This run uses the IHP SG13G2 PDK with a modified .lib file. The gates' delay, capacitance and power values were changed, so the results differ from those of the original IHP SG13G2. The other PDK files (.lef, .gds, wire RC) are unchanged.

$ cat src/rtl/bird_uart_io.sv
// bird_uart_io: memory-mapped 8N1 UART for the bird CPU data bus.
// A four-register window at BASE: TXDATA, STATUS, RXDATA, RXACK.
// Stores to TXDATA are queued in a small TX FIFO and then serialised LSB first.
// Loads go through a combinational read mux. It returns 0 when the window is not selected.
// Optional receive path: define BIRD_UART_RX_EN to build it.
// Without that macro, rxd is ignored and the RX status bits and RXDATA read as 0.
module bird_uart_io #(
  parameter logic [15:0] BASE       = 16'h0FF0,
  parameter int          CLK_DIV    = 434,
  parameter int          FIFO_DEPTH = 8
) (
  input  logic        clk,
  input  logic        rst_n,
  input  logic [15:0] addr,
  input  logic [15:0] wdata,
  input  logic        memwt,
  output logic [15:0] rdata,
  output logic        sel,
  output logic        txd,
  input  logic        rxd
);

  localparam int AW = $clog2(FIFO_DEPTH);
  localparam int CW = $clog2(CLK_DIV);
  localparam logic [CW-1:0] DIV_LAST  = CW'(CLK_DIV - 1);
  localparam logic [CW-1:0] HALF_LAST = CW'(CLK_DIV / 2 - 1);

  // ---------------------------------------------------------------- bus decode
  logic wr_en;
  logic push_req;
  logic stat_wr;

  assign sel      = (addr[15:2] == BASE[15:2]);
  assign wr_en    = memwt & sel;
  assign push_req = wr_en & (addr[1:0] == 2'd0);
  assign stat_wr  = wr_en & (addr[1:0] == 2'd1);

  // ---------------------------------------------------------------- TX FIFO
  logic [7:0]  fifo_mem [FIFO_DEPTH];
  logic [AW:0] wr_ptr_reg;
  logic [AW:0] rd_ptr_reg;
  logic [AW:0] fifo_count;
  logic        fifo_full;
  logic        fifo_empty;
  logic        push;
  logic        tx_pop;
  logic        tx_drop_reg;

  assign fifo_count = wr_ptr_reg - rd_ptr_reg;
  assign fifo_full  = (fifo_count == (AW + 1)'(FIFO_DEPTH));
  assign fifo_empty = (fifo_count == '0);
  // Fullness is judged before any same-cycle pop, so a push to a full FIFO is always lost.
  assign push       = push_req & ~fifo_full;

  // FIFO storage write port
  always_ff @(posedge clk) begin
    if (push) fifo_mem[wr_ptr_reg[AW-1:0]] <= wdata[7:0];
  end

  // FIFO pointers and the sticky drop flag
  always_ff @(posedge clk) begin
    if (!rst_n) begin
      wr_ptr_reg  <= '0;
      rd_ptr_reg  <= '0;
      tx_drop_reg <= 1'b0;
    end else begin
      if (push) wr_ptr_reg <= wr_ptr_reg + 1'b1;
      if (tx_pop) rd_ptr_reg <= rd_ptr_reg + 1'b1;
      if (push_req && fifo_full) tx_drop_reg <= 1'b1;
      else if (stat_wr) tx_drop_reg <= 1'b0;
    end
  end

  // ---------------------------------------------------------------- TX serialiser
  typedef enum logic [1:0] {T_IDLE, T_START, T_DATA, T_STOP} tx_state_t;

  tx_state_t      tx_state_reg, tx_state_next;
  logic [CW-1:0]  tx_cnt_reg, tx_cnt_next;
  logic [2:0]     tx_bit_reg, tx_bit_next;
  logic [7:0]     tx_shift_reg, tx_shift_next;
  logic           txd_reg, txd_next;
  logic           tx_busy;

  assign tx_busy = (tx_state_reg != T_IDLE);
  assign txd     = txd_reg;

  // TX state register; the line output is registered so txd is glitch-free
  always_ff @(posedge clk) begin
    if (!rst_n) begin
      tx_state_reg <= T_IDLE;
      tx_cnt_reg   <= '0;
      tx_bit_reg   <= '0;
      tx_shift_reg <= '0;
      txd_reg      <= 1'b1;
    end else begin
      tx_state_reg <= tx_state_next;
      tx_cnt_reg   <= tx_cnt_next;
      tx_bit_reg   <= tx_bit_next;
      tx_shift_reg <= tx_shift_next;
      txd_reg      <= txd_next;
    end
  end

  // TX next-state: frame sequencing, and the line level that goes with the next state
  always_comb begin
    tx_state_next = tx_state_reg;
    tx_cnt_next   = tx_cnt_reg;
    tx_bit_next   = tx_bit_reg;
    tx_shift_next = tx_shift_reg;
    tx_pop        = 1'b0;
    case (tx_state_reg)
      T_IDLE: begin
        if (!fifo_empty) begin
          tx_pop        = 1'b1;
          tx_shift_next = fifo_mem[rd_ptr_reg[AW-1:0]];
          tx_cnt_next   = '0;
          tx_state_next = T_START;
        end
      end
      T_START: begin
        if (tx_cnt_reg == DIV_LAST) begin
          tx_cnt_next   = '0;
          tx_bit_next   = '0;
          tx_state_next = T_DATA;
        end else begin
          tx_cnt_next = tx_cnt_reg + 1'b1;
        end
      end
      T_DATA: begin
        if (tx_cnt_reg == DIV_LAST) begin
          tx_cnt_next   = '0;
          tx_shift_next = {1'b0, tx_shift_reg[7:1]};
          if (tx_bit_reg == 3'd7) tx_state_next = T_STOP;
          else                    tx_bit_next   = tx_bit_reg + 1'b1;
        end else begin
          tx_cnt_next = tx_cnt_reg + 1'b1;
        end
      end
      default: begin
        if (tx_cnt_reg == DIV_LAST) begin
          tx_cnt_next   = '0;
          tx_state_next = T_IDLE;
        end else begin
          tx_cnt_next = tx_cnt_reg + 1'b1;
        end
      end
    endcase
    case (tx_state_next)
      T_START: txd_next = 1'b0;
      T_DATA:  txd_next = tx_shift_next[0];
      default: txd_next = 1'b1;
    endcase
  end

  // ---------------------------------------------------------------- RX path
  logic       rx_valid;
  logic       rx_overrun;
  logic       rx_frame_err;
  logic [7:0] rx_byte;

`ifdef BIRD_UART_RX_EN
  typedef enum logic [1:0] {R_IDLE, R_START, R_DATA, R_STOP} rx_state_t;

  rx_state_t     rx_state_reg, rx_state_next;
  logic [CW-1:0] rx_cnt_reg, rx_cnt_next;
  logic [2:0]    rx_bit_reg, rx_bit_next;
  logic [7:0]    rx_shift_reg, rx_shift_next;
  logic          rx_meta_reg, rx_sync_reg, rx_prev_reg;
  logic          rx_done;
  logic          rx_ack;
  logic          rx_valid_reg, rx_overrun_reg, rx_frame_err_reg;
  logic [7:0]    rx_byte_reg;

  assign rx_ack       = wr_en & (addr[1:0] == 2'd3);
  assign rx_valid     = rx_valid_reg;
  assign rx_overrun   = rx_overrun_reg;
  assign rx_frame_err = rx_frame_err_reg;
  assign rx_byte      = rx_byte_reg;

  // Two-stage synchroniser for the asynchronous line, plus a delayed copy for edge detection
  always_ff @(posedge clk) begin
    if (!rst_n) begin
      rx_meta_reg <= 1'b1;
      rx_sync_reg <= 1'b1;
      rx_prev_reg <= 1'b1;
    end else begin
      rx_meta_reg <= rxd;
      rx_sync_reg <= rx_meta_reg;
      rx_prev_reg <= rx_sync_reg;
    end
  end

  // RX state register
  always_ff @(posedge clk) begin
    if (!rst_n) begin
      rx_state_reg <= R_IDLE;
      rx_cnt_reg   <= '0;
      rx_bit_reg   <= '0;
      rx_shift_reg <= '0;
    end else begin
      rx_state_reg <= rx_state_next;
      rx_cnt_reg   <= rx_cnt_next;
      rx_bit_reg   <= rx_bit_next;
      rx_shift_reg <= rx_shift_next;
    end
  end

  // RX next-state: re-check the start bit at mid-bit, then sample once per bit period
  always_comb begin
    rx_state_next = rx_state_reg;
    rx_cnt_next   = rx_cnt_reg;
    rx_bit_next   = rx_bit_reg;
    rx_shift_next = rx_shift_reg;
    rx_done       = 1'b0;
    case (rx_state_reg)
      R_IDLE: begin
        if (rx_prev_reg && !rx_sync_reg) begin
          rx_cnt_next   = '0;
          rx_state_next = R_START;
        end
      end
      R_START: begin
        if (rx_cnt_reg == HALF_LAST) begin
          rx_cnt_next   = '0;
          rx_bit_next   = '0;
          rx_state_next = rx_sync_reg ? R_IDLE : R_DATA;
        end else begin
          rx_cnt_next = rx_cnt_reg + 1'b1;
        end
      end
      R_DATA: begin
        if (rx_cnt_reg == DIV_LAST) begin
          rx_cnt_next   = '0;
          rx_shift_next = {rx_sync_reg, rx_shift_reg[7:1]};
          if (rx_bit_reg == 3'd7) rx_state_next = R_STOP;
          else                    rx_bit_next   = rx_bit_reg + 1'b1;
        end else begin
          rx_cnt_next = rx_cnt_reg + 1'b1;
        end
      end
      default: begin
        if (rx_cnt_reg == DIV_LAST) begin
          rx_cnt_next   = '0;
          rx_done       = 1'b1;
          rx_state_next = R_IDLE;
        end else begin
          rx_cnt_next = rx_cnt_reg + 1'b1;
        end
      end
    endcase
  end

  // Receive holding register and sticky error flags. An ack on the delivery edge frees the slot.
  always_ff @(posedge clk) begin
    if (!rst_n) begin
      rx_valid_reg     <= 1'b0;
      rx_overrun_reg   <= 1'b0;
      rx_frame_err_reg <= 1'b0;
      rx_byte_reg      <= '0;
    end else begin
      if (stat_wr) begin
        rx_overrun_reg   <= 1'b0;
        rx_frame_err_reg <= 1'b0;
      end
      if (rx_ack) rx_valid_reg <= 1'b0;
      if (rx_done) begin
        if (!rx_sync_reg) rx_frame_err_reg <= 1'b1;
        if (!rx_valid_reg || rx_ack) begin
          rx_byte_reg  <= rx_shift_reg;
          rx_valid_reg <= 1'b1;
        end else begin
          rx_overrun_reg <= 1'b1;
        end
      end
    end
  end
`else
  logic unused_rxd;
  assign unused_rxd   = rxd;
  assign rx_valid     = 1'b0;
  assign rx_overrun   = 1'b0;
  assign rx_frame_err = 1'b0;
  assign rx_byte      = 8'h00;
`endif

  // ---------------------------------------------------------------- read mux
  logic unused_wdata;
  assign unused_wdata = ^wdata[15:8];

  // Combinational read-back; the CPU has no read strobe, so reads have no side effects
  always_comb begin
    rdata = 16'h0000;
    if (sel) begin
      case (addr[1:0])
        2'd1:    rdata = {9'b0, rx_frame_err, rx_overrun, rx_valid,
                          tx_drop_reg, tx_busy, fifo_empty, fifo_full};
        2'd2:    rdata = {8'b0, rx_byte};
        default: rdata = 16'h0000;
      endcase
    end
  end

endmodule

$ cat config.mk
export PLATFORM = ihp-sg13g2
export DESIGN_NAME = bird_uart_io
export DESIGN_NICKNAME = d
export VERILOG_FILES = /design/src/rtl/bird_uart_io.sv
export SDC_FILE = /design/constraint.sdc
export NUM_CORES = 1
export LEC_CHECK = 0
export BUFFER_PORTS_ARGS = -buffer_cell sg13g2_buf_2
export CORE_MARGIN = 20
export CORE_UTILIZATION = 50
export DETAILED_ROUTE_END_ITERATION = 10
export LIB_FILES = /design/modified/sg13g2_stdcell_typ_1p20V_25C.lib
export PLACE_DENSITY_LB_ADDON = 0.15
export SLEW_MARGIN = 30
export SYNTH_ARGS = -nofsm -noshare
export SYNTH_HDL_FRONTEND = slang
export SYNTH_SLANG_ARGS = --single-unit
$ cat constraint.sdc
create_clock -name clk -period 2.6 [get_ports clk]
set_clock_uncertainty 0.1 [all_clocks]
set_input_delay 0.52 -clock clk [delete_from_list [all_inputs] [get_ports clk]]
set_output_delay 0.52 -clock clk [all_outputs]
set_load 0.02 [all_outputs]
$ cat ihp-sg13g2_excerpts/config.mk
# Some lines of ihp-sg13g2/config.mk
# The design's config.mk overrides what is set with ?=.
export DONT_USE_CELLS += \
sg13g2_lgcp_1 \
sg13g2_sighold \
sg13g2_slgcp_1 \
sg13g2_dfrbp_2
export IO_PLACER_V ?= Metal2
export IO_PLACER_H ?= Metal3
export MIN_ROUTING_LAYER    ?= Metal2
export MAX_ROUTING_LAYER    ?= Metal5
$ cat ihp-sg13g2_excerpts/tech.lef
# Some lines of ihp-sg13g2/lef/sg13g2_tech.lef
LAYER Metal2
  TYPE ROUTING ;
  DIRECTION VERTICAL ;
  PITCH 0.48 ;
  WIDTH 0.20 ;
END Metal2
LAYER Metal3
  TYPE ROUTING ;
  DIRECTION HORIZONTAL ;
  PITCH 0.42 ;
  WIDTH 0.20 ;
END Metal3
LAYER Metal4
  TYPE ROUTING ;
  DIRECTION VERTICAL ;
  PITCH 0.48 ;
  WIDTH 0.20 ;
END Metal4
LAYER Metal5
  TYPE ROUTING ;
  DIRECTION HORIZONTAL ;
  PITCH 0.42 ;
  WIDTH 0.20 ;
END Metal5
# Some lines of ihp-sg13g2/lef/sg13g2_stdcell.lef
SITE CoreSite
  CLASS CORE ;
  SIZE 0.48 BY 3.78 ;
END CoreSite
$ cat ihp-sg13g2_excerpts/setRC.tcl
# Some lines of ihp-sg13g2/setRC.tcl
# Resistance in kohm and capacitance in pF, per um of wire. Final timing uses extracted values instead.
set_layer_rc -layer Metal2 -resistance 2.53519E-03 -capacitance 1.69121E-04
set_layer_rc -layer Metal3 -resistance 1.54329E-03 -capacitance 1.82832E-04
set_layer_rc -layer Metal4 -resistance 6.31424E-04 -capacitance 1.66454E-04
set_layer_rc -layer Metal5 -resistance 6.84051E-04 -capacitance 8.57431E-05
set_wire_rc -signal -resistance 2.07259E-03 -capacitance 1.73072E-04
set_wire_rc -clock -resistance 2.48603E-03 -capacitance 1.44812E-04
$ cat ihp-sg13g2_excerpts/modified/cells.lib
/* Modified .lib (not the original IHP SG13G2 values) */
/* Excerpt of the modified library that the flow read. Cells: for some kinds of gate, the type with
   the most total area after synthesis of run 1. Some cells of the worst setup path after layout of
   run 1 are included. Some of that path's arcs have their delay table, with only the index points
   near the path's slews and loads. Further tables are examples, with their first few index points
   only. Other cells, attributes and tables are omitted. */
/* /design/modified/sg13g2_stdcell_typ_1p20V_25C.lib (modified) */
library (sg13g2_stdcell_typ_1p20V_25C) {
  delay_model : table_lookup;
  capacitive_load_unit (1,pf);
  leakage_power_unit : "1pW";
  time_unit : "1ns";
  voltage_unit : "1V";
  nom_voltage : 1.2;
  power_lut_template (POWER_7x7ds1) {
    variable_1 : input_transition_time;
    variable_2 : total_output_net_capacitance;
  }
  lu_table_template (TIMING_DELAY_7x7ds1) {
    variable_1 : input_net_transition;
    variable_2 : total_output_net_capacitance;
  }
  power_lut_template (passive_POWER_7x1ds1) {
    variable_1 : input_transition_time;
  }
  cell (sg13g2_a21oi_1) {
    area : 9.072;
    cell_leakage_power : 59.528;
    pin (Y) {
      direction : "output";
      function : "!((A1*A2)+B1)";
      max_capacitance : 0.3;
      timing () {
        related_pin : "A1";
        timing_sense : negative_unate;
        timing_type : combinational;
        cell_rise (TIMING_DELAY_7x7ds1) {
          index_1 ("0.0186, 0.0966, 0.174");
          index_2 ("0.001, 0.0234");
          values ( \
            "0.0591069, 0.225166", \
            "0.0915362, 0.266064", \
            "0.109288, 0.30045" \
          );
        }
      }
    }
    pin (A1) {
      direction : "input";
      capacitance : 0.00331531;
    }
    pin (A2) {
      direction : "input";
      capacitance : 0.00335444;
    }
    pin (B1) {
      direction : "input";
      capacitance : 0.00316612;
    }
  }
  cell (sg13g2_and4_1) {
    area : 14.5152;
    cell_leakage_power : 78.9927;
    pin (X) {
      direction : "output";
      function : "(A*B*C*D)";
      max_capacitance : 0.3;
      timing () {
        related_pin : "A";
        timing_sense : positive_unate;
        timing_type : combinational;
        cell_rise (TIMING_DELAY_7x7ds1) {
          index_1 ("0.0186, 0.0966, 0.174");
          index_2 ("0.001, 0.0234, 0.039");
          values ( \
            "0.106956, 0.184851, 0.227685", \
            "0.135228, 0.213768, 0.256526", \
            "0.158319, 0.237721, 0.280764" \
          );
        }
      }
    }
    pin (A) {
      direction : "input";
      capacitance : 0.00239347;
    }
    pin (B) {
      direction : "input";
      capacitance : 0.00252075;
    }
    pin (C) {
      direction : "input";
      capacitance : 0.0025161;
    }
    pin (D) {
      direction : "input";
      capacitance : 0.00252414;
    }
  }
  cell (sg13g2_buf_1) {
    area : 7.2576;
    cell_leakage_power : 46.3331;
    pin (X) {
      direction : "output";
      function : "A";
      max_capacitance : 0.3;
      internal_power () {
        related_pin : "A";
        rise_power (POWER_7x7ds1) {
          index_1 ("0.0186, 0.0966, 0.174");
          index_2 ("0.001, 0.0234");
          values ( \
            "0.00622872, 0.00667562", \
            "0.00593292, 0.00629923", \
            "0.00597433, 0.00624305" \
          );
        }
      }
    }
    pin (A) {
      direction : "input";
      capacitance : 0.00205968;
    }
  }
  cell (sg13g2_buf_2) {
    area : 9.072;
    pin (X) {
      direction : "output";
      function : "A";
      max_capacitance : 0.6;
      timing () {
        related_pin : "A";
        timing_sense : positive_unate;
        timing_type : combinational;
        cell_rise (TIMING_DELAY_7x7ds1) {
          index_1 ("0.0186, 0.0966, 0.174");
          index_2 ("0.001, 0.0468, 0.078");
          values ( \
            "0.0958768, 0.215805, 0.290644", \
            "0.159899, 0.281676, 0.356432", \
            "0.201323, 0.325634, 0.400504" \
          );
        }
      }
    }
    pin (A) {
      direction : "input";
      capacitance : 0.00238353;
    }
  }
  cell (sg13g2_dfrbpq_1) {
    area : 48.9888;
    cell_leakage_power : 342.046;
    pin (Q) {
      direction : "output";
      function : "IQ";
      max_capacitance : 0.3;
      timing () {
        related_pin : "CLK";
        timing_sense : non_unate;
        timing_type : rising_edge;
        cell_rise (TIMING_DELAY_7x7ds1) {
          index_1 ("0.0186, 0.0966, 0.174");
          index_2 ("0.001, 0.0234, 0.039");
          values ( \
            "0.165691, 0.234849, 0.280764", \
            "0.205516, 0.275284, 0.321322", \
            "0.232725, 0.302365, 0.348391" \
          );
        }
      }
    }
    pin (CLK) {
      direction : "input";
      capacitance : 0.00276968;
      internal_power () {
        rise_power (passive_POWER_7x1ds1) {
          index_1 ("0.0186, 0.0966");
          values ( \
            "0.0108259, 0.0104473" \
          );
        }
      }
    }
    pin (D) {
      direction : "input";
      capacitance : 0.00141962;
    }
    pin (RESET_B) {
      direction : "input";
      capacitance : 0.00508666;
    }
    ff (IQ,IQN) {
      clear : "RESET_B'";
      clocked_on : "CLK";
      next_state : "D";
    }
  }
  cell (sg13g2_inv_1) {
    area : 5.4432;
    cell_leakage_power : 34.0217;
    pin (Y) {
      direction : "output";
      function : "!(A)";
      max_capacitance : 0.3;
    }
    pin (A) {
      direction : "input";
      capacitance : 0.00306817;
    }
  }
  cell (sg13g2_inv_4) {
    area : 10.8864;
    pin (Y) {
      direction : "output";
      function : "!(A)";
      max_capacitance : 1.2;
      timing () {
        related_pin : "A";
        timing_sense : negative_unate;
        timing_type : combinational;
        cell_rise (TIMING_DELAY_7x7ds1) {
          index_1 ("0.0966, 0.174");
          index_2 ("0.001, 0.0936");
          values ( \
            "0.0379005, 0.154725", \
            "0.0463245, 0.195615" \
          );
        }
      }
    }
    pin (A) {
      direction : "input";
      capacitance : 0.0120066;
    }
  }
  cell (sg13g2_mux2_1) {
    area : 18.144;
    cell_leakage_power : 177.364;
    pin (X) {
      direction : "output";
      function : "(!S*A0)+(S*A1)";
      max_capacitance : 0.3;
      timing () {
        related_pin : "A0";
        timing_sense : positive_unate;
        timing_type : combinational;
        cell_rise (TIMING_DELAY_7x7ds1) {
          index_1 ("0.0186, 0.0966, 0.174");
          index_2 ("0.001, 0.0234");
          values ( \
            "0.0824283, 0.156109", \
            "0.119481, 0.193509", \
            "0.144695, 0.219655" \
          );
        }
      }
      internal_power () {
        related_pin : "S";
        rise_power (POWER_7x7ds1) {
          index_1 ("0.0186, 0.0966");
          index_2 ("0.001, 0.0234, 0.039");
          values ( \
            "0.0123444, 0.012862, 0.0128994", \
            "0.0122202, 0.0127116, 0.012791" \
          );
        }
      }
    }
    pin (A0) {
      direction : "input";
      capacitance : 0.00219663;
    }
    pin (A1) {
      direction : "input";
      capacitance : 0.00227884;
    }
    pin (S) {
      direction : "input";
      capacitance : 0.00398974;
    }
  }
  cell (sg13g2_nand2_2) {
    area : 10.8864;
    pin (Y) {
      direction : "output";
      function : "!(A*B)";
      max_capacitance : 0.6;
      timing () {
        related_pin : "B";
        timing_sense : negative_unate;
        timing_type : combinational;
        cell_fall (TIMING_DELAY_7x7ds1) {
          index_1 ("0.0966, 0.174");
          index_2 ("0.001, 0.0468");
          values ( \
            "0.0728415, 0.216094", \
            "0.0898224, 0.256163" \
          );
        }
      }
    }
    pin (A) {
      direction : "input";
      capacitance : 0.0055357;
    }
    pin (B) {
      direction : "input";
      capacitance : 0.005656;
    }
  }
  cell (sg13g2_nand3_1) {
    area : 9.072;
    cell_leakage_power : 50.5672;
    pin (Y) {
      direction : "output";
      function : "!(A*B*C)";
      max_capacitance : 0.3;
    }
    pin (A) {
      direction : "input";
      capacitance : 0.00285097;
    }
    pin (B) {
      direction : "input";
      capacitance : 0.0029794;
    }
    pin (C) {
      direction : "input";
      capacitance : 0.00294938;
    }
  }
  cell (sg13g2_nand3b_1) {
    area : 12.7008;
    pin (Y) {
      direction : "output";
      function : "!(!A_N*B*C)";
      max_capacitance : 0.3;
      timing () {
        related_pin : "B";
        timing_sense : negative_unate;
        timing_type : combinational;
        cell_fall (TIMING_DELAY_7x7ds1) {
          index_1 ("0.0186, 0.0966, 0.174");
          index_2 ("0.001, 0.0234");
          values ( \
            "0.071414, 0.244373", \
            "0.102905, 0.286943", \
            "0.12448, 0.326441" \
          );
        }
      }
    }
    pin (A_N) {
      direction : "input";
      capacitance : 0.00220033;
    }
    pin (B) {
      direction : "input";
      capacitance : 0.00294336;
    }
    pin (C) {
      direction : "input";
      capacitance : 0.00295994;
    }
  }
  cell (sg13g2_nor2_1) {
    area : 7.2576;
    cell_leakage_power : 29.8525;
    pin (Y) {
      direction : "output";
      function : "!(A+B)";
      max_capacitance : 0.3;
      timing () {
        related_pin : "A";
        timing_sense : negative_unate;
        timing_type : combinational;
        cell_rise (TIMING_DELAY_7x7ds1) {
          index_1 ("0.174, 0.3294");
          index_2 ("0.001, 0.0234, 0.039");
          values ( \
            "0.0894535, 0.263563, 0.367566", \
            "0.107393, 0.318019, 0.429337" \
          );
        }
      }
    }
    pin (A) {
      direction : "input";
      capacitance : 0.00291905;
    }
    pin (B) {
      direction : "input";
      capacitance : 0.0028023;
    }
  }
  cell (sg13g2_o21ai_1) {
    area : 9.072;
    cell_leakage_power : 69.652;
    pin (Y) {
      direction : "output";
      function : "!((A1+A2)*B1)";
      max_capacitance : 0.3;
      timing () {
        related_pin : "A1";
        timing_sense : negative_unate;
        timing_type : combinational;
        cell_rise (TIMING_DELAY_7x7ds1) {
          index_1 ("0.0186, 0.0966");
          index_2 ("0.001, 0.0234");
          values ( \
            "0.0782046, 0.261644", \
            "0.111558, 0.299557" \
          );
        }
      }
    }
    pin (A1) {
      direction : "input";
      capacitance : 0.00276467;
    }
    pin (A2) {
      direction : "input";
      capacitance : 0.00273929;
    }
    pin (B1) {
      direction : "input";
      capacitance : 0.0026319;
    }
  }
  cell (sg13g2_or2_1) {
    area : 9.072;
    cell_leakage_power : 42.5112;
    pin (X) {
      direction : "output";
      function : "(A+B)";
      max_capacitance : 0.3;
      timing () {
        related_pin : "A";
        timing_sense : positive_unate;
        timing_type : combinational;
        cell_rise (TIMING_DELAY_7x7ds1) {
          index_1 ("0.0186, 0.0966");
          index_2 ("0.001, 0.0234");
          values ( \
            "0.0992054, 0.21532", \
            "0.164614, 0.281649" \
          );
        }
      }
    }
    pin (A) {
      direction : "input";
      capacitance : 0.00202437;
    }
    pin (B) {
      direction : "input";
      capacitance : 0.00188364;
    }
  }
  cell (sg13g2_tiehi) {
    area : 7.2576;
    cell_leakage_power : 37.1623;
    pin (L_HI) {
      direction : "output";
      function : "1";
    }
  }
  cell (sg13g2_xnor2_1) {
    area : 14.5152;
    cell_leakage_power : 95.4358;
    pin (Y) {
      direction : "output";
      function : "!(A^B)";
      max_capacitance : 0.3;
      timing () {
        related_pin : "A";
        timing_sense : non_unate;
        timing_type : combinational;
        cell_rise (TIMING_DELAY_7x7ds1) {
          index_1 ("0.0186, 0.0966");
          index_2 ("0.001, 0.0234");
          values ( \
            "0.0565719, 0.193872", \
            "0.0852153, 0.227326" \
          );
        }
      }
    }
    pin (A) {
      direction : "input";
      capacitance : 0.00427256;
    }
    pin (B) {
      direction : "input";
      capacitance : 0.00386712;
    }
  }
}
# results with the modified .lib
Word-level counts from Yosys, hierarchy flattened
Memory sizes are Yosys's and may differ from the RTL's. A register that Yosys moved wholly into a read port is not among the register bits.
Index checks and enable logic that the tools add are counted.

storage, ports and cells
  register bits = 32
  memory bits (writable) = 64
  input port bits = 36
  output and inout bits = 18
  logic and storage cells = 70
  memories kept = 1

cells by class
  $add $sub $neg = 5
  equal/unequal tests = 13
  mux-type cells = 27
  bitwise operators = 5
  reduce and logical (&&, ||, !) cells = 10

memory list
  memory    words  width  rd ports  clocked after Yosys merged registers in  wr ports  RTL line  source
  fifo_mem  8      8      1         1                                        1         39        logic [7:0] fifo_mem [FIFO_DEPTH];

operator list
  kind                  count
  $mux 9                3
  $mux 8                2
  $pmux 8 s2            1
  $mux 3                5
  $eq 14x10->1 const B  1
  $mux 2                5
  $add 9x1->9 const B   1
  $eq 9x9->1 const B    1
  $add 4x1->4 const B   2
  $mux 4                2
  $ne 2x2->1 const B    4
  $reduce_bool 2->1     4
  $eq 2x1->1 const B    3
  $mux 1                6
  $pmux 2 s3            1
  $pmux 3 s2            1
  $and 1x1->1           4
  $eq 2x2->1 const B    2
  $eq 4x4->1 const B    1
  $logic_not 2->1       2
  $logic_not 4->1       1
  $reduce_and 4->1      1
  $sub 4x4->4           1
  $add 3x1->3 const B   1
  5 further kinds       5

Longest topological paths before layout
Gate-level depths: netlist of run 1.

  depth after elaboration = 6
  gate-level depth with buffers = 8
  gate-level depth less buffers = 6

Worst setup path before layout of run 1
Ideal clock, no wire load.

  path type = input -> output
  start point = in addr[14]
  end point = out rdata[2]
  arrival = 1585 ps
  data required time = 1980 ps
  slack = 395 ps
  stages = 7
  path through = nor4_1 > and2_1 > buf_1 > nand2_2 > inv_4 > nand3b_1 > nor2_1

between the ends
  cells in the longest elaborated chain, start to end = 2

RTL lines
  item             RTL line  source
  start, declared  14        input logic [15:0] addr,
  $eq 14x10->1     33        assign sel = (addr[15:2] == BASE[15:2]);
  named net sel    18        output logic sel,
  $mux 4           293       if (sel) begin
  end, declared    17        output logic [15:0] rdata,

The timed path passes the listed nets, and every way through them passes these cells.

Final worst setup path of run 1
  start point = in addr[9]
  end point = out rdata[0]

between the ends
  cells in the longest elaborated chain, start to end = 2

RTL lines
  item          RTL line
  $eq 14x10->1  33
  $mux 4        293

No other way between the ends.

Use of the excerpt's cells after synthesis of run 1
cells by type
  cell type                      count  area of all instances (sq um)
  dfrbpq_1                       99     4849.9
  mux2_1                         74     1342.7
  buf_1                          34     246.8
  a21oi_1                        23     208.7
  nand3_1                        19     172.4
  nor2_1                         22     159.7
  o21ai_1                        16     145.2
  buf_2                          10     90.7
  xnor2_1                        6      87.1
  nand3b_1                       5      63.5
  inv_1                          11     59.9
  and4_1                         4      58.1
  nand2_2                        2      21.8
  or2_1                          2      18.1
  inv_4                          1      10.9
  tiehi                          1      7.3
  types not in the excerpt (21)  108    1678.0
  total                          437    9220.5

Slew, load and delay along the final worst setup path of run 1
With extracted wires. A load is pins plus wire; the timer also models wire resistance, so a delay can differ from the table's value at that load.

launch
  path type = input -> output
  arrival at the input port = 0.5200 ns

arc by arc
  cell type  pins    edges         wire delay to the input (ns)  input transition (ns)  fanout  load (pF)  cell delay (ns)  output arrival (ns)
  buf_2      A -> X  rise -> rise  0.0000                        0.0001                 1       0.0048     0.0905           0.6105
  nand4_1    D -> Y  rise -> fall  0.0000                        0.0358                 1       0.0058     0.1615           0.7721
  nor4_2     D -> Y  fall -> rise  0.0000                        0.1264                 2       0.0102     0.1709           0.9430
  nand2_2    B -> Y  rise -> fall  0.0001                        0.1735                 5       0.0313     0.1993           1.1425
  inv_4      A -> Y  fall -> rise  0.0005                        0.1522                 8       0.0331     0.0923           1.2353
  nand3b_1   B -> Y  rise -> fall  0.0001                        0.0752                 4       0.0144     0.2021           1.4375
  nor2_1     A -> Y  fall -> rise  0.0002                        0.1812                 1       0.0030     0.1061           1.5438
  buf_2      A -> X  rise -> rise  0.0000                        0.0990                 1       0.0232     0.2200           1.7639

end of the path
  arrival = 1.7642 ns
  data required time = 1.9800 ns
  slack = 0.2158 ns

# results with the modified .lib
==> results by group, run 1 <==
Outcome
  • Status: complete, but fails checks
  • Violated checks: max-fanout violations

Clocking
  • Clock Sinks: 99
  • CTS tree: built
  • CTS Buffer Depth: 2
  • Clock root buffer master: buf_4
  • Hold-fix buffers, CTS: 0
  • CTS Buf Count: 17
  • Resized Gates After CTS: 0
  • Clock transition at path regs: 0.07 ns
  • H-tree depth: 4
  • Clock latency on the worst-skew pair: 0.61 ns

Synthesis
  • Post-Syn Area: 9220 sq um
  • Unique masters post-synth: 37
  • Yosys reg bits: 99
  • Main synth FF type: dfrbpq_1
  • Area contributors post-synth: dfrbpq_1 53%, mux2_1 15%, mux4_1 6.6%
  • Sequential area share after synthesis: 0.526
  • Count leader, synth: dfrbpq_1
  • Area leader, netlist: dfrbpq_1
  • Synth cell count leaders: 99 x dfrbpq_1, 74 x mux2_1, 34 x buf_1
  • Cells after synthesis: 437
  • Avg Synthesized Cell Area: 21.1 sq um
  • Synth top area share: 0.526
  • Yosys warnings: 1

Drt
  • 1st-iter DRT viols: 205
  • DRC viols: 0
  • Final WL: 14900 microns
  • Routed vias: 3406
  • WL/cell: 25.8 microns
  • Drt first pass iters: 4
  • Via-per-instance ratio: 5.88
  • Antenna viol nets, final: 0

STA
  • Setup TNS: 0 ns
  • Highest clock rate: 419 MHz
  • Hold Worst Slack: 0.0779 ns
  • RSZ-0062 raised after global routing: false
  • Least-Margin Pin Slew: 0.402 ns
  • Crit share post-route: 0.917
  • Setup-failing EPs final: 0
  • Max-slew violation count: 0
  • Worst relative slew slack: 0.839
  • Final min period: 2.38 ns
  • Final Hold Vio Count: 0
  • Max-fanout violation count: 1

Min path
  • Worst Hold Class: in -> reg

Worst setup path
  • Critical Path Most Common Cell: buf_2
  • Critical path cell sequence: buf_2 -> nand4_1 -> nor4_2 -> nand2_2 -> inv_4 -> nand3b_1 -> nor2_1 -> buf_2
  • Critical Path End Type: output port
  • CP Launch Type: input pin
  • CP Buf/Inv Count: 3
  • Delay-heaviest family, CP: simple AND/OR/NAND/NOR gates
  • CP max FO: 8
  • Slowest stage cell, crit path: buf_2
  • CP max stage delay: 0.22 ns
  • Critical path class: in -> out
  • Critical Path RT: 1.98 ns
  • Crit path DAT: 1.76 ns

Global route
  • First-pass GRT wire length: 23700 microns
  • GRT Total Usage: 0.0677
  • Initial antenna violation count: 0
  • Vias in the first global route: 3493
  • Largest net degree at the start of global routing: 17
  • GRT Residual Overflow: 0

Layout
  • Area delta synth->final: 13.6%
  • Final instance area: 10500 sq um
  • N_diodes: 0
  • Share of cells above drive strength 1: 0.107
  • Max FFs per register: 64
  • Fin nets: 604

Flow run
  • Max Cap Viol: 0

Floorplan
  • Row count: 35
  • Die Width: 176 microns
  • IO Pins: 54
  • Initial Utilization: 0.515
  • Die height: 176 microns
  • CORE AREA: 17900 sq um
  • Die area: 30900 sq um
  • # Taps: 0

Place
  • Final GP Congestion: 0.478
  • Area after DPL: 10000 sq um
  • Port bufs: 32
  • HPWL after DPL: 11100 microns

Pwr
  • Worst vdd ir: 4620 uV
  • PwrDens: 314 nW/um^2
  • Leak Pwr: 324 nW
  • Power, Total: 0.00328 W
-- area by class of cell --
cell class | instances | area [sq um]
clock inverters | 13 | 70.8
multi-input cells | 269 | 3750
clock buffers | 17 | 392
tie cells | 111 | 806
repair buffers | 58 | 532
fillers | 927 | 7440
inverters | 12 | 70.8
flip-flops and latches | 99 | 4850
-- worst register-to-register path: stages (launching register included) --
cell	delay [ns]
dfrbpq_1	0.30
xnor2_1	0.15
nand4_1	0.30
nor2b_2	0.22
nand4_1	0.10
buf_1	0.40
mux2_1	0.26
-- metal layers --
layer,wire (microns),global-route usage
Metal2,8500,0.182
Metal3,6150,0.0987
Metal4,285,0
Metal5,1,0
-- what timing repair did --
item,in CTS,in global routing
setup buffers,0,1
endpoints found under the hold margin,0,0
setup endpoints to repair,0,1
-- power breakdown --
part           switching [W]  internal (W)
sequential         0.0000205       0.00203
combinational       0.000164      0.000153
clock               0.000381      0.000534
-- logic make-up (layout without fill, tap and decap cells) --
| kind of cell | count (synthesis) | after routing | synth area share |
|---|---|---|---|
| flops | 99 | 99 | 0.526 |
| mux | 90 | 90 | 0.212 |
| other cells | 2 | 111 | 0.00157 |
| simple gates | 113 | 113 | 0.118 |
| compound gates | 56 | 56 | 0.0618 |
| xor+xnor | 10 | 10 | 0.0157 |
| buf+inv | 67 | 100 | 0.0655 |
-- path summary, 6_finish.rpt --
path / depth (start not counted) / startpoint / end / slack (ns)
setup / recovery: 8 / addr[9] / rdata[0] / 0.22
hold / removal: 2 / addr[0] / tx_drop_reg / 0.08
setup reg to reg: 6 / wr_ptr_reg[0] / fifo_mem[3][5] / 0.66
hold reg to reg: 1 / fifo_mem[1][2] / fifo_mem[1][2] / 0.24
-- per-stage QoR --
step / cells / util / setup WS (ns)
floorplan: 546 / - / 0.395
global placement: 548 / 0.559 / 0.215
detailed placement: 548 / 0.559 / 0.182
CTS: 578 / 0.584 / 0.0258
global route: 579 / 0.585 / 0.0194
finish: 579 / 0.585 / 0.216
-- placed cells by master, fill, tap and decap left out, types with 2 or more instances in the layout --
master / netlist / final
nor3_2: 2 / 2
or2_1: 2 / 2
nand2_1: 13 / 13
nor3_1: 4 / 4
nor4_1: 5 / 5
buf_8: 4 / 19
buf_2: 10 / 34
and2_1: 6 / 6
inv_1: 11 / 24
nor2b_1: 7 / 7
tielo: 1 / 12
nand3b_1: 5 / 5
nand2_2: 2 / 2
a221oi_1: 8 / 8
and4_1: 4 / 4
tiehi: 1 / 99
mux2_1: 74 / 74
nand3_1: 19 / 19
a21oi_1: 23 / 23
nand2b_1: 2 / 2
xor2_1: 4 / 4
xnor2_1: 6 / 6
nor2_1: 22 / 22
a22oi_1: 8 / 8
mux4_1: 16 / 16
and3_1: 3 / 3
dfrbpq_1: 99 / 99
o21ai_1: 16 / 16
buf_1: 34 / 21
nand4_1: 13 / 13
No activity file was read; power rests on OpenSTA's default activity.
==> run 2: changes to the inputs <==
- clock period: 2.6 -> 1.9 ns (I/O delays scaled with it)
# results with the modified .lib
==> run 2 against run 1 <==
The run ends with max-fanout violations, negative setup slack unresolved. Via count increased by 4.9%. Global-route usage increased by 0.29 points. Final cell count increased by 6.7%. Hold slack improved by 0.019 ns. Critical path depth unchanged. Combinational power increased by 69%. Design area increased by 6.2%. Non-clock buffer count increased by 39. Routed wire length increased by 6.0%. Sequential share of layout area decreased by 2.6 points. First-iteration DRC count increased by 13%.
==> results by group, run 2 (synthesized netlist as in run 1, its figures left out) <==
Place
  • Port bufs: 32 (unchanged)
  • HPWL after DPL: 11200 microns (+1.2%)
  • Setup Slack @ Placement: -0.220 ns (-0.402 ns)
  • Final GP Congestion: 0.478 (about the same)

Drt
  • DRC viols: 0 (unchanged)
  • 1st-iter DRT viols: 231 (+13%)
  • Via-per-instance ratio: 5.78 (-1.7%)
  • Routed vias: 3574 (+4.9%)
  • Antenna viol nets, final: 0 (unchanged)
  • Drt first pass iters: 4 (unchanged)
  • Final WL: 15800 microns (+6.0%)
  • WL/cell: 25.6 microns (-0.66%)

Global route
  • GRT Residual Overflow: 0 (unchanged)
  • Largest net degree at the start of global routing: 17 (unchanged)
  • Initial antenna violation count: 0 (unchanged)
  • Vias in the first global route: 3736 (+7.0%)
  • First-pass GRT wire length: 24800 microns (+4.5%)
  • GRT Total Usage: 0.0706 (+0.00290)

STA
  • Max-fanout violation count: 1 (unchanged)
  • Final Hold Vio Count: 0 (unchanged)
  • RSZ-0062 raised after global routing: true
  • Setup TNS: -0.589 ns (-0.589 ns)
  • Highest clock rate: 487 MHz
  • Setup-failing EPs final: 5 (+5)
  • Max-slew violation count: 0 (unchanged)
  • Worst relative slew slack: 0.833 (-0.00690)
  • Final min period: 2.05 ns
  • Least-Margin Pin Slew: 0.420 ns (+0.0173 ns)
  • Crit share post-route: 1.08
  • Hold Worst Slack: 0.0972 ns (+0.0192 ns)
  • Final WS setup: -0.154 ns (-0.370 ns)

Worst setup path
  • Critical path class: in -> out
  • CP Buf/Inv Count: 3 (unchanged)
  • Critical path cell sequence: buf_2 -> nand4_1 -> nor4_2 -> nand2_2 -> inv_4 -> nand3b_1 -> nor2_1 -> buf_2
  • Critical Path Most Common Cell: buf_2
  • CP Launch Type: input pin
  • Critical Path End Type: output port
  • Critical Path RT: 1.42 ns (-0.56 ns)
  • CP max stage delay: 0.23 ns (about the same)
  • CP max FO: 4 (-4)
  • Delay-heaviest family, CP: simple AND/OR/NAND/NOR gates
  • Crit path DAT: 1.57 ns (-0.19 ns)
  • Slowest stage cell, crit path: nor4_2

Floorplan
  • Die height: 176 microns (unchanged)
  • Die Width: 176 microns (unchanged)
  • Die area: 30900 sq um (unchanged)
  • # Taps: 0 (unchanged)
  • CORE AREA: 17900 sq um (unchanged)
  • IO Pins: 54 (unchanged)
  • Row count: 35 (unchanged)
  • Initial Utilization: 0.515 (unchanged)

Clocking
  • Clock root buffer master: buf_4
  • Clock transition at path regs: 0.07 ns (about the same)
  • CTS Buffer Depth: 2 (unchanged)
  • Clock latency on the worst-skew pair: 0.60 ns (about the same)
  • CTS tree: built
  • H-tree depth: 4 (unchanged)
  • Clock Sinks: 99 (unchanged)
  • CTS Buf Count: 17 (unchanged)

Outcome
  • Status: complete, but fails checks
  • Violated checks: max-fanout violations, negative setup slack

Layout
  • Most common cell after layout, fill and taps aside: tiehi
  • Final Core Density: 0.621 (+0.0360)
  • Area delta synth->final: 20.6%
  • Max FFs per register: 64 (unchanged)
  • Area of the multi-input gates: 3800 sq um (+1.4%)
  • N_diodes: 0 (unchanged)
  • Fin nets: 643 (+6.5%)
  • Fillers: 880 (-5.1%)
  • Commonest non-fill, non-tap cells in the layout: 99 x tiehi, 93 x dfrbpq_1, 74 x mux2_1
  • Register area: 4860 sq um (+0.22%)
  • Share of cells above drive strength 1: 0.141 (+0.0337)

Pwr
  • Leak Pwr: 305 nW (-5.8%)
  • Worst vdd ir: 2970 uV (-36%)
  • PwrDens: 414 nW/um^2 (+32%)
  • Power, Total: 0.00460 W (+40%)

Min path
  • Worst Hold Class: in -> reg

Flow run
  • Max Cap Viol: 0 (unchanged)
run 2: worst paths after layout:
kind,from,endpoint,slack [ns],depth (start not counted)
max,addr[10],rdata[1],-0.15,8
min,memwt,tx_drop_reg,0.1,4
max reg2reg,tx_state_reg[0],tx_cnt_reg[8],0.12,7
min reg2reg,fifo_mem[7][3],fifo_mem[7][3],0.24,1
run 2: worst reg2reg max path, delay by kind of cell (launching register included):
kind | cells | stage delay (ns)
buffers and inverters | 3 | 0.63
AO/OA/AOI/OAI | 2 | 0.36
flip-flops | 1 | 0.30
AND/OR/NAND/NOR | 2 | 0.23
run 2: report_power, final:
group          total (W)  internal, W  switching (W)
clock            0.00124     0.000731       0.000509
combinational   0.000536     0.000297       0.000239
sequential       0.00282      0.00278      0.0000432
total            0.00460      0.00381       0.000791
run 2: routing by layer:
layer / vias to the layer above / global-route usage / wire length [microns]
Metal1: 1898 / - / -
Metal2: 1615 / 0.193 / 9310
Metal3: 61 / 0.101 / 6240
Metal4: 0 / 0 / 294
Metal5: - / 0 / 0
run 2: layout make-up:
| cell class | instances | area share |
|---|---|---|
| inverters | 12 | 0.00637 |
| tie cells | 111 | 0.0725 |
| clock buffers | 17 | 0.0353 |
| flip-flops and latches | 99 | 0.437 |
| multi-input cells | 269 | 0.342 |
| repair buffers | 97 | 0.100 |
| clock inverters | 13 | 0.00637 |
run 2: repair_timing:
action	4_1_cts	5_1_grt
hold buffers	10	0
gates resized for setup	15	11
pin swaps	4	9
hold endpoints to repair	54	0
setup buffers	18	7
setup endpoints to repair	5	61
run 2: through the flow:
stage / instances / cell area [sq um]
2_1_floorplan: 546 / 10000
3_3_place_gp: 560 / 10200
3_5_place_dp: 560 / 10200
4_1_cts: 617 / 11100
5_1_grt: 618 / 11100
6_report: 618 / 11100
